### src/rtl/serial_arith_pkg.sv
// Shared types for the bit-serial arithmetic blocks.
//   state_t   : sequencer states for serial_subtractor
//   MAX_WIDTH : largest operand width the serial datapath supports
package serial_arith_pkg;

   typedef enum logic [1:0] {
      IDLE  = 2'd0,
      SHIFT = 2'd1,
      DONE  = 2'd2
   } state_t;

   localparam int MAX_WIDTH = 32;

endpackage

### src/rtl/serial_subtractor_if.sv
// Host <-> serial_subtractor handshake bundle.
//   start, a, b                       : host -> subtractor (request + operands)
//   busy, done, diff, borrow_out      : subtractor -> host (status + result)
//   overflow                          : subtractor -> host, only when SUB_OVF_EN is defined
// Modports: master (host controller), slave (subtractor).
interface serial_subtractor_if #(
   parameter int WIDTH = 8
);
   logic             start;
   logic [WIDTH-1:0] a;
   logic [WIDTH-1:0] b;
   logic             busy;
   logic             done;
   logic [WIDTH-1:0] diff;
   logic             borrow_out;
`ifdef SUB_OVF_EN
   logic             overflow;
`endif

   modport master (
      output start, a, b,
`ifdef SUB_OVF_EN
      input  overflow,
`endif
      input  busy, done, diff, borrow_out
   );

   modport slave (
      input  start, a, b,
`ifdef SUB_OVF_EN
      output overflow,
`endif
      output busy, done, diff, borrow_out
   );
endinterface

### src/rtl/full_subtractor.sv
// One-bit full subtractor built from gate primitives.
//   a, b   : minuend / subtrahend bits
//   b_in   : incoming borrow
//   diff   : a ^ b ^ b_in
//   b_out  : (~a & b) | (~(a ^ b) & b_in)
module full_subtractor (
   input  logic a,
   input  logic b,
   input  logic b_in,
   output logic diff,
   output logic b_out
);
   logic a_x_b;
   logic a_n;
   logic axb_n;
   logic brw_gen;
   logic brw_prop;

   xor g_x1 (a_x_b, a, b);
   xor g_x2 (diff, a_x_b, b_in);
   not g_n1 (a_n, a);
   not g_n2 (axb_n, a_x_b);
   and g_a1 (brw_gen, a_n, b);
   and g_a2 (brw_prop, axb_n, b_in);
   or  g_o1 (b_out, brw_gen, brw_prop);
endmodule

### src/rtl/serial_subtractor.sv
// Bit-serial LSB-first subtractor: diff = a - b mod 2^WIDTH over WIDTH shift cycles,
// using one full_subtractor cell and a registered borrow.
// Ports:
//   clk, rst_n : clock, asynchronous active-low reset
//   bus        : serial_subtractor_if.slave (start/a/b in; busy/done/diff/borrow_out out)
// Parameter WIDTH : operand width, 1..MAX_WIDTH.
// Optional macro SUB_OVF_EN : adds a registered signed-overflow flag (bus.overflow).
//
// state | meaning
// IDLE  | waiting for start; result outputs hold last value
// SHIFT | one operand bit per cycle through the cell, WIDTH cycles
// DONE  | publish borrow (and overflow), pulse done on exit
module serial_subtractor
   import serial_arith_pkg::*;
#(
   parameter int WIDTH = 8
) (
   input logic             clk,
   input logic             rst_n,
   serial_subtractor_if.slave bus
);
   localparam int CW = (WIDTH > 1) ? $clog2(WIDTH) : 1;

   if (WIDTH < 1 || WIDTH > MAX_WIDTH) begin : g_width_check
      $error("serial_subtractor: WIDTH out of range");
   end

   state_t           state;
   logic [WIDTH-1:0] a_sr;
   logic [WIDTH-1:0] b_sr;
   logic [WIDTH-1:0] diff_r;
   logic [WIDTH-1:0] diff_shift;
   logic [CW-1:0]    cnt;
   logic             borrow;
   logic             busy_r;
   logic             done_r;
   logic             borrow_out_r;
   logic             cell_d;
   logic             cell_bout;

   full_subtractor u_cell (
      .a     (a_sr[0]),
      .b     (b_sr[0]),
      .b_in  (borrow),
      .diff  (cell_d),
      .b_out (cell_bout)
   );

   // New result bit enters at the MSB so that after WIDTH shifts bit 0 holds the LSB.
   if (WIDTH == 1) begin : g_diff_w1
      assign diff_shift = cell_d;
   end else begin : g_diff_wn
      assign diff_shift = {cell_d, diff_r[WIDTH-1:1]};
   end

`ifdef SUB_OVF_EN
   // Operand MSBs are shifted out of the registers, so keep copies for the flag.
   logic a_msb;
   logic b_msb;
   logic overflow_r;
`endif

   always_ff @(posedge clk or negedge rst_n) begin
      if (!rst_n) begin
         state        <= IDLE;
         a_sr         <= '0;
         b_sr         <= '0;
         diff_r       <= '0;
         cnt          <= '0;
         borrow       <= 1'b0;
         busy_r       <= 1'b0;
         done_r       <= 1'b0;
         borrow_out_r <= 1'b0;
`ifdef SUB_OVF_EN
         a_msb        <= 1'b0;
         b_msb        <= 1'b0;
         overflow_r   <= 1'b0;
`endif
      end else begin
         case (state)
            IDLE: begin
               done_r <= 1'b0;
               if (bus.start) begin
                  a_sr   <= bus.a;
                  b_sr   <= bus.b;
                  diff_r <= '0;
                  borrow <= 1'b0;
                  cnt    <= '0;
                  busy_r <= 1'b1;
`ifdef SUB_OVF_EN
                  a_msb  <= bus.a[WIDTH-1];
                  b_msb  <= bus.b[WIDTH-1];
`endif
                  state  <= SHIFT;
               end
            end
            SHIFT: begin
               a_sr   <= a_sr >> 1;
               b_sr   <= b_sr >> 1;
               diff_r <= diff_shift;
               borrow <= cell_bout;
               if (cnt == CW'(WIDTH - 1)) begin
                  state <= DONE;
               end else begin
                  cnt <= cnt + CW'(1);
               end
            end
            DONE: begin
               done_r       <= 1'b1;
               busy_r       <= 1'b0;
               borrow_out_r <= borrow;
`ifdef SUB_OVF_EN
               overflow_r   <= (a_msb ^ b_msb) & (a_msb ^ diff_r[WIDTH-1]);
`endif
               state        <= IDLE;
            end
            default: state <= IDLE;
         endcase
      end
   end

   assign bus.busy       = busy_r;
   assign bus.done       = done_r;
   assign bus.diff       = diff_r;
   assign bus.borrow_out = borrow_out_r;
`ifdef SUB_OVF_EN
   assign bus.overflow   = overflow_r;
`endif
endmodule

### src/flat_wrapper.sv
// flat-port wrapper written by rule: the top's interface ports become plain ports
module serial_subtractor_flat import serial_arith_pkg::*;
#(
   parameter int WIDTH = 8
)
  (clk, rst_n, bus_start, bus_a, bus_b, bus_busy, bus_done, bus_diff, bus_borrow_out);
  serial_subtractor_if #(.WIDTH(WIDTH)) bus_i ();
  input logic clk;
  input logic rst_n;
  input wire logic [$bits(bus_i.start)-1:0] bus_start;
  input wire logic [$bits(bus_i.a)-1:0] bus_a;
  input wire logic [$bits(bus_i.b)-1:0] bus_b;
  output wire logic [$bits(bus_i.busy)-1:0] bus_busy;
  output wire logic [$bits(bus_i.done)-1:0] bus_done;
  output wire logic [$bits(bus_i.diff)-1:0] bus_diff;
  output wire logic [$bits(bus_i.borrow_out)-1:0] bus_borrow_out;
  assign bus_i.start = bus_start;
  assign bus_i.a = bus_a;
  assign bus_i.b = bus_b;
  assign bus_busy = bus_i.busy;
  assign bus_done = bus_i.done;
  assign bus_diff = bus_i.diff;
  assign bus_borrow_out = bus_i.borrow_out;
  serial_subtractor #(.WIDTH(WIDTH)) u_core (.clk(clk), .rst_n(rst_n), .bus(bus_i));
endmodule
### config.mk
export PLATFORM = asap7
export DESIGN_NAME = serial_subtractor_flat
export DESIGN_NICKNAME = d
export VERILOG_FILES = /design/src/rtl/serial_arith_pkg.sv /design/src/rtl/serial_subtractor_if.sv /design/src/rtl/full_subtractor.sv /design/src/rtl/serial_subtractor.sv /design/src/flat_wrapper.sv
export SDC_FILE = /design/constraint.sdc
export NUM_CORES = 1
export LEC_CHECK = 0
export BUFFER_PORTS_ARGS = -buffer_cell BUFx4_ASAP7_75t_R
export CORE_ASPECT_RATIO = 1.25
export CORE_UTILIZATION = 30
export CORNER = TC
export DETAILED_ROUTE_END_ITERATION = 10
export GPL_ROUTABILITY_DRIVEN = 0
export PLACE_DENSITY_LB_ADDON = 0.12
export SLEW_MARGIN = 20
export SYNTH_ARGS = -nofsm -noshare
export SYNTH_HDL_FRONTEND = slang
export SYNTH_SLANG_ARGS = --single-unit
### constraint.sdc
# times in ps, capacitances in fF
create_clock -name clk -period 580 [get_ports clk]
set_clock_uncertainty 15 [all_clocks]
set_input_delay 29 -clock clk [delete_from_list [all_inputs] [get_ports clk]]
set_output_delay 29 -clock clk [all_outputs]
set_load 1 [all_outputs]
==> results of run 1 <==
-- final cells by class --
class | count | area (um2) | area share
Sequential cell | 33 | 12.5 | 0.391
Timing Repair Buffer | 33 | 3.25 | 0.102
Clock buffer | 8 | 0.919 | 0.0287
Inverter | 33 | 1.49 | 0.0464
Multi-Input combinational cell | 89 | 10.2 | 0.320
Tie cell | 33 | 1.44 | 0.0451
Tap cell | 74 | 2.16 | 0.0674
-- registers in the layout, summed over array words and instances (netlist names) --
name / count
u_core.a_sr: 8
u_core.b_sr: 8
u_core.borrow: 1
u_core.bus.borrow_out: 1
u_core.bus.busy: 1
u_core.bus.diff: 8
u_core.bus.done: 1
u_core.cnt: 3
u_core.state: 2
-- worst min path at each step --
stage | start | to | slack [ps]
final | bus_b[4] | u_core.b_sr[4] | 5
after global routing | bus_b[4] | u_core.b_sr[4] | 0.3
after CTS | bus_b[7] | u_core.b_sr[7] | 1
after detailed placement | rst_n | u_core.bus.diff[0] | 33
after global placement | rst_n | u_core.bus.diff[0] | 34
after floorplan | rst_n | u_core.a_sr[0] | -7
-- where the power goes --
part	internal [mW]	leakage [nW]	switching, mW
Combinational	0.0787	13.1	0.0672
Clock	0.0274	1.13	0.0229
Sequential	0.104	5.46	0.0364
-- logic make-up (layout without fill, tap and decap cells) --
| family | count (synthesis) | count (layout) | synth area share |
|---|---|---|---|
| buffers and inverters | 45 | 74 | 0.111 |
| adder cells (fa/ha/maj) | 1 | 1 | 0.00796 |
| AND/OR/NAND/NOR | 36 | 36 | 0.126 |
| AO/OA/AOI/OAI | 52 | 52 | 0.265 |
| other | 1 | 33 | 0.00171 |
| flip-flops | 33 | 33 | 0.488 |
-- layer usage --
metal | GRT usage | part of all wire | vias to the layer above | routed length [um]
M5 | 0.0133 | 0.024 | 0 | 11
M2 | 0.112 | 0.43 | 950 | 199
M3 | 0.0831 | 0.46 | 74 | 209
M4 | 0.0218 | 0.083 | 13 | 38
M6 | 0 | 0 | 0 | 0
M7 | 0 | 0 | - | 0
M1 | - | - | 658 | -
-- stage by stage --
stage               cell area [um2]   util
global route                   32.0  0.390
detailed placement             30.8  0.376
global placement               30.8  0.376
floorplan                      27.0      -
finish                         32.0  0.390
CTS                            31.9  0.389
-- tightest hold or removal path, cell delays in order --
cell,delay [ps]
BUFx4,22
AO22x1,18
AO221x1,22
-- cells in the final DEF (no fill, tap or decap) --
cell type     n
AO221x2       7
INVx3         1
BUFx4        29
BUFx8         2
AND2x4        1
OR3x1         3
NAND2x1       3
OA22x2        4
AOI22x1       2
FAx1          1
AOI21x1       1
AND3x1       13
INVx2         1
AND2x2        2
OAI21x1       3
BUFx2         9
AO221x1       5
OAI22x1       9
INVx1        31
OR2x2         1
AO21x1        1
BUFx10        1
TIEHIx1      33
DFFASRHQNx1  33
AO22x1        6
OR5x1         1
NOR2x1       12
OA21x2       14
-- what timing repair did --
action,in CTS,in global routing
hold buffers,2,2
resized for setup,0,0
endpoints found under the hold margin,33,2
==> run_results.csv, run 1 <==
group,metric,value,unit
run_status,status,"finished clean",
power,p_leak,19.7,nW
power,p_total,0.337,mW
sta,whs,4.71,ps
setup_path,cp_top_family,"flip-flops",
synth,synth_top_area_frac,0.488,
setup_path,cp.depth,3,
floorplan,row_count,37,
setup_path,cpMaxStageDelayCell,"DFFASRHQNx1",
sta,slew_viol_final,0,
synth,synth.avg_cell_area,0.153,um2
detailed_routing,drt_wl_total,459,um
synth,synth.cell_area,25.6,um2
setup_path,reg2reg_slack,257,ps
synth,syn_inst,168,
floorplan,start_util,0.313,
synth,synth_warnings,1,
setup_path,cp-endpoint,"u_core.state[1]",
clocking,cts_buffer_depth,2,
cells_and_area,antennaDiodeCount,0,
power,power_per_cell_area,10500,nW/um2
cells_and_area,fill_cells,421,
grt,grt_max_degree,34,
synth,ys_seq_area_frac,0.488,
sta,finalSetupViolations,0,
grt,grt_use_total,0.0467,
min_path,hp-class,"in -> reg",
grt,grt_pass1_wl,760,um
setup_path,start_kind,"register",
clocking,cts_setup_buffers,0,
setup_path,crit_chain,"INVx3, NAND2x1, NOR2x1",
grt,grt_pass1_vias,1562,
floorplan,core,82.0,um2
placed_design,dp_cells,291,
placed_design,dp_slack,263,ps
detailed_routing,drtIter0Drc,62,
clocking,clock_sinks,33,
cells_and_area,instances_no_fill,303,
clocking,numCtsBuffers,5,
run,max_cap_violations,0,
setup_path,cp.arrival,351,ps
floorplan,chipWidth,10.3,um
cells_and_area,drive_above_1_share,0.314,
setup_path,end_kind,"register",
detailed_routing,dr.pass1.iters,2,
sta,min_period_over_period,0.557,
setup_path,crit_type,"reg -> reg",
setup_path,critPathLaunch,"u_core.state[0]",
detailed_routing,drc,0,
clocking,clockRootBuffer,"BUFx2",
placed_design,dp_hpwl,305,um
sta,finalSetupTns,0,ps
sta,fin_ws,257,ps
floorplan,pin_count,30,
setup_path,max_stage_delay,151,ps
synth,synth.most_common_cell,"DFFASRHQNx1",
min_path,hold_depth,3,
sta,maxSlewHeadroom,0.330,
setup_path,crit_required,608,ps
sta,max_freq,3100,MHz
sta,worstMarginPinSlew,214,ps
setup_path,cp_max_fo,27,
clocking,cts_tree,"done",
floorplan,die_area,127,um2
cells_and_area,fin_nets,248,
setup_path,r2r_cells,3,
synth,synth_flop_cell,"DFFASRHQNx1",
synth,synth_cell_types,29,
synth,ys_async_sr_fraction,1.00,
clocking,clkLatencyLatePin,52,ps
power,peakVddDrop,0.00174,V
detailed_routing,post_drt_wl_per_cell,1.51,um
floorplan,die_y,12.3,um
detailed_routing,vias_per_cell,5.59,
clocking,cts-htree-levels,2,
placed_design,io_buffers,29,
synth,yosysTopAreaCell,"DFFASRHQNx1",
synth,synth_common_cells,"DFFASRHQNx1 (33), INVx1 (31), OA21x2 (14)",
clocking,path_clk_slew,34,ps
detailed_routing,route.vias.total,1695,
sta,period_needed,323,ps
sta,finalHoldViolCount,0,
grt,gr-total-overflow,0,
synth,ys_seq_elements,33,
sta,rsz0062_at_grt,"false",
cells_and_area,syn2layout_area_growth,24.8,%
detailed_routing,antenna_left,0,
synth,synth_area_leaders,"DFFASRHQNx1 (49%), OA21x2 (5.6%), INVx1 (5.3%)",
setup_path,path_buf_inv,1,
setup_path,rr_endpoint,"u_core.state[1]",
setup_path,reg2reg_from,"u_core.state[0]",
Power figures use the tool's default switching activity.
==> run 2: changes to the inputs <==
ABC_AREA = 1   (was default)
clock period = 260 ps   (was 580 ps; I/O delays follow)
==> run_results.csv, run 2 <==
group,metric,value,unit
sta,whs,3.80,ps
run,max_cap_violations,0,
power,p_total,0.809,mW
floorplan,core,80.9,um2
setup_path,crit_required,277,ps
setup_path,end_kind,"register",
sta,maxSlewHeadroom,0.545,
min_path,hp-class,"in -> reg",
placed_design,placed_area,31.1,um2
setup_path,cp.arrival,252,ps
setup_path,reg2reg_from,"u_core.state[0]",
detailed_routing,drc,0,
detailed_routing,drt_wl_total,413,um
synth,synth.cell_area,25.0,um2
setup_path,crit_type,"reg -> reg",
synth,synth_common_cells,"NOR2x1 (35), DFFASRHQNx1 (33), INVx1 (20)",
placed_design,dp_slack,28.5,ps
floorplan,pin_count,30,
power,peakVddDrop,0.00406,V
grt,grt_max_degree,40,
synth,synth_cell_types,24,
floorplan,die_area,124,um2
cells_and_area,instances_no_fill,334,
sta,worstMarginPinSlew,145,ps
cells_and_area,drive_above_1_share,0.362,
synth,synth.most_common_cell,"NOR2x1",
setup_path,start_kind,"register",
floorplan,row_count,37,
synth,ys_seq_elements,33,
min_path,hold_start,"bus_start",
power,p_leak,21.9,nW
sta,rsz0062_at_grt,"false",
sta,finalHoldViolCount,0,
cells_and_area,register_area,12.5,um2
detailed_routing,drtIter0Drc,27,
clocking,numCtsBuffers,5,
clocking,clkLatencyLatePin,51,ps
cells_and_area,utilization,0.426,
cells_and_area,fill_cells,431,
setup_path,critPathLaunch,"u_core.state[0]",
grt,gr-total-overflow,0,
sta,fin_ws,24.2,ps
clocking,clockRootBuffer,"BUFx2",
sta,slew_viol_final,0,
synth,synth_area_leaders,"DFFASRHQNx1 (50%), NOR2x1 (12%), AOI22x1 (8.2%)",
detailed_routing,vias_per_cell,4.92,
synth,ys_seq_area_frac,0.501,
cells_and_area,mostFrequentLayoutCells,"BUFx2 (43), NOR2x1 (35), DFFASRHQNx1 (33), TIEHIx1 (33), BUFx4 (29)",
cells_and_area,mostFrequentLayoutCell,"BUFx2",
sta,max_freq,4240,MHz
sta,finalSetupViolations,0,
grt,grt_pass1_wl,716,um
sta,min_period_over_period,0.907,
clocking,clock_sinks,33,
clocking,cts-htree-levels,2,
grt,grt_use_total,0.0451,
floorplan,chipWidth,10.2,um
clocking,path_clk_slew,32,ps
clocking,cts_tree,"done",
synth,synth_flop_cell,"DFFASRHQNx1",
floorplan,die_y,12.2,um
cells_and_area,multi_input_area,10.3,um2
synth,syn_inst,157,
placed_design,io_buffers,29,
synth,synth_top_area_frac,0.501,
detailed_routing,dr.pass1.iters,3,
sta,period_needed,236,ps
cells_and_area,syn2layout_area_growth,37.9,%
floorplan,start_util,0.309,
synth,yosysTopAreaCell,"DFFASRHQNx1",
setup_path,cp_max_fo,14,
synth,ys_async_sr_fraction,1.00,
clocking,cts_buffer_depth,2,
cells_and_area,final_area,34.4,um2
run_status,status,"finished clean",
placed_design,dp_cells,289,
placed_design,dp_hpwl,290,um
cells_and_area,fin_nets,279,
synth,synth_warnings,1,
cells_and_area,antennaDiodeCount,0,
power,power_per_cell_area,23500,nW/um2
grt,grt_pass1_vias,1672,
detailed_routing,post_drt_wl_per_cell,1.24,um
detailed_routing,antenna_left,0,
synth,synth.avg_cell_area,0.159,um2
sta,finalSetupTns,0,ps
detailed_routing,route.vias.total,1642,
[run 2: repair_timing]
item                                   CTS  global route
gates resized for setup                  0             0
setup buffers                            0             0
hold buffers                            35             2
endpoints found under the hold margin   54             2
[run 2: critical path, stage by stage (launching register included)]
cell and delay, ps:
DFFASRHQNx1 73, INVx3 20, NAND2x2 22, BUFx6f 33, NOR2x1 16, NOR2x1 13
AOI22x1 19
[run 2: kinds of logic after synthesis]
family,share of synthesized area
DFF,0.501
AOI/OAI and AO/OA,0.190
and+or+nand+nor,0.215
buffers and inverters,0.0835
other,0.00175
adders and majority gates,0.00817
[run 2: report_power, final]
part	switching [mW]	internal [mW]	total, mW
logic	0.241	0.187	0.428
clock network	0.0508	0.0377	0.0885
registers	0.0513	0.241	0.292
total	0.343	0.466	0.809
[run 2: layout make-up]
| cell class | count | area share |
|---|---|---|
| Tap cell | 74 | 0.0627 |
| Clock buffer | 7 | 0.0178 |
| Clock inverter | 1 | 0.00212 |
| Inverter | 21 | 0.0275 |
| Sequential cell | 33 | 0.363 |
| Tie cell | 33 | 0.0419 |
| Timing Repair Buffer | 72 | 0.185 |
| Multi-Input combinational cell | 93 | 0.300 |
[run 2: final timing paths]
kind	slack [ps]	endpoint	cells past startpoint
setup / recovery	24	u_core.b_sr[1]	6
hold / removal	4	u_core.bus.busy	4
setup reg to reg	24	u_core.b_sr[1]	6
hold reg to reg	41	u_core.bus.busy	1
max in group asynchronous	193	u_core.cnt[0]	3
min in group asynchronous	5	u_core.bus.diff[1]	3
[run 2: per-layer routing]
layer | track usage | routed length (um) | vias up
M4 | 0.0211 | 34 | 17
M6 | 0 | 0 | 0
M3 | 0.0944 | 210 | 63
M5 | 0.0178 | 18 | 0
M1 | - | - | 670
M2 | 0.0875 | 150 | 892
M7 | 0 | 0 | -
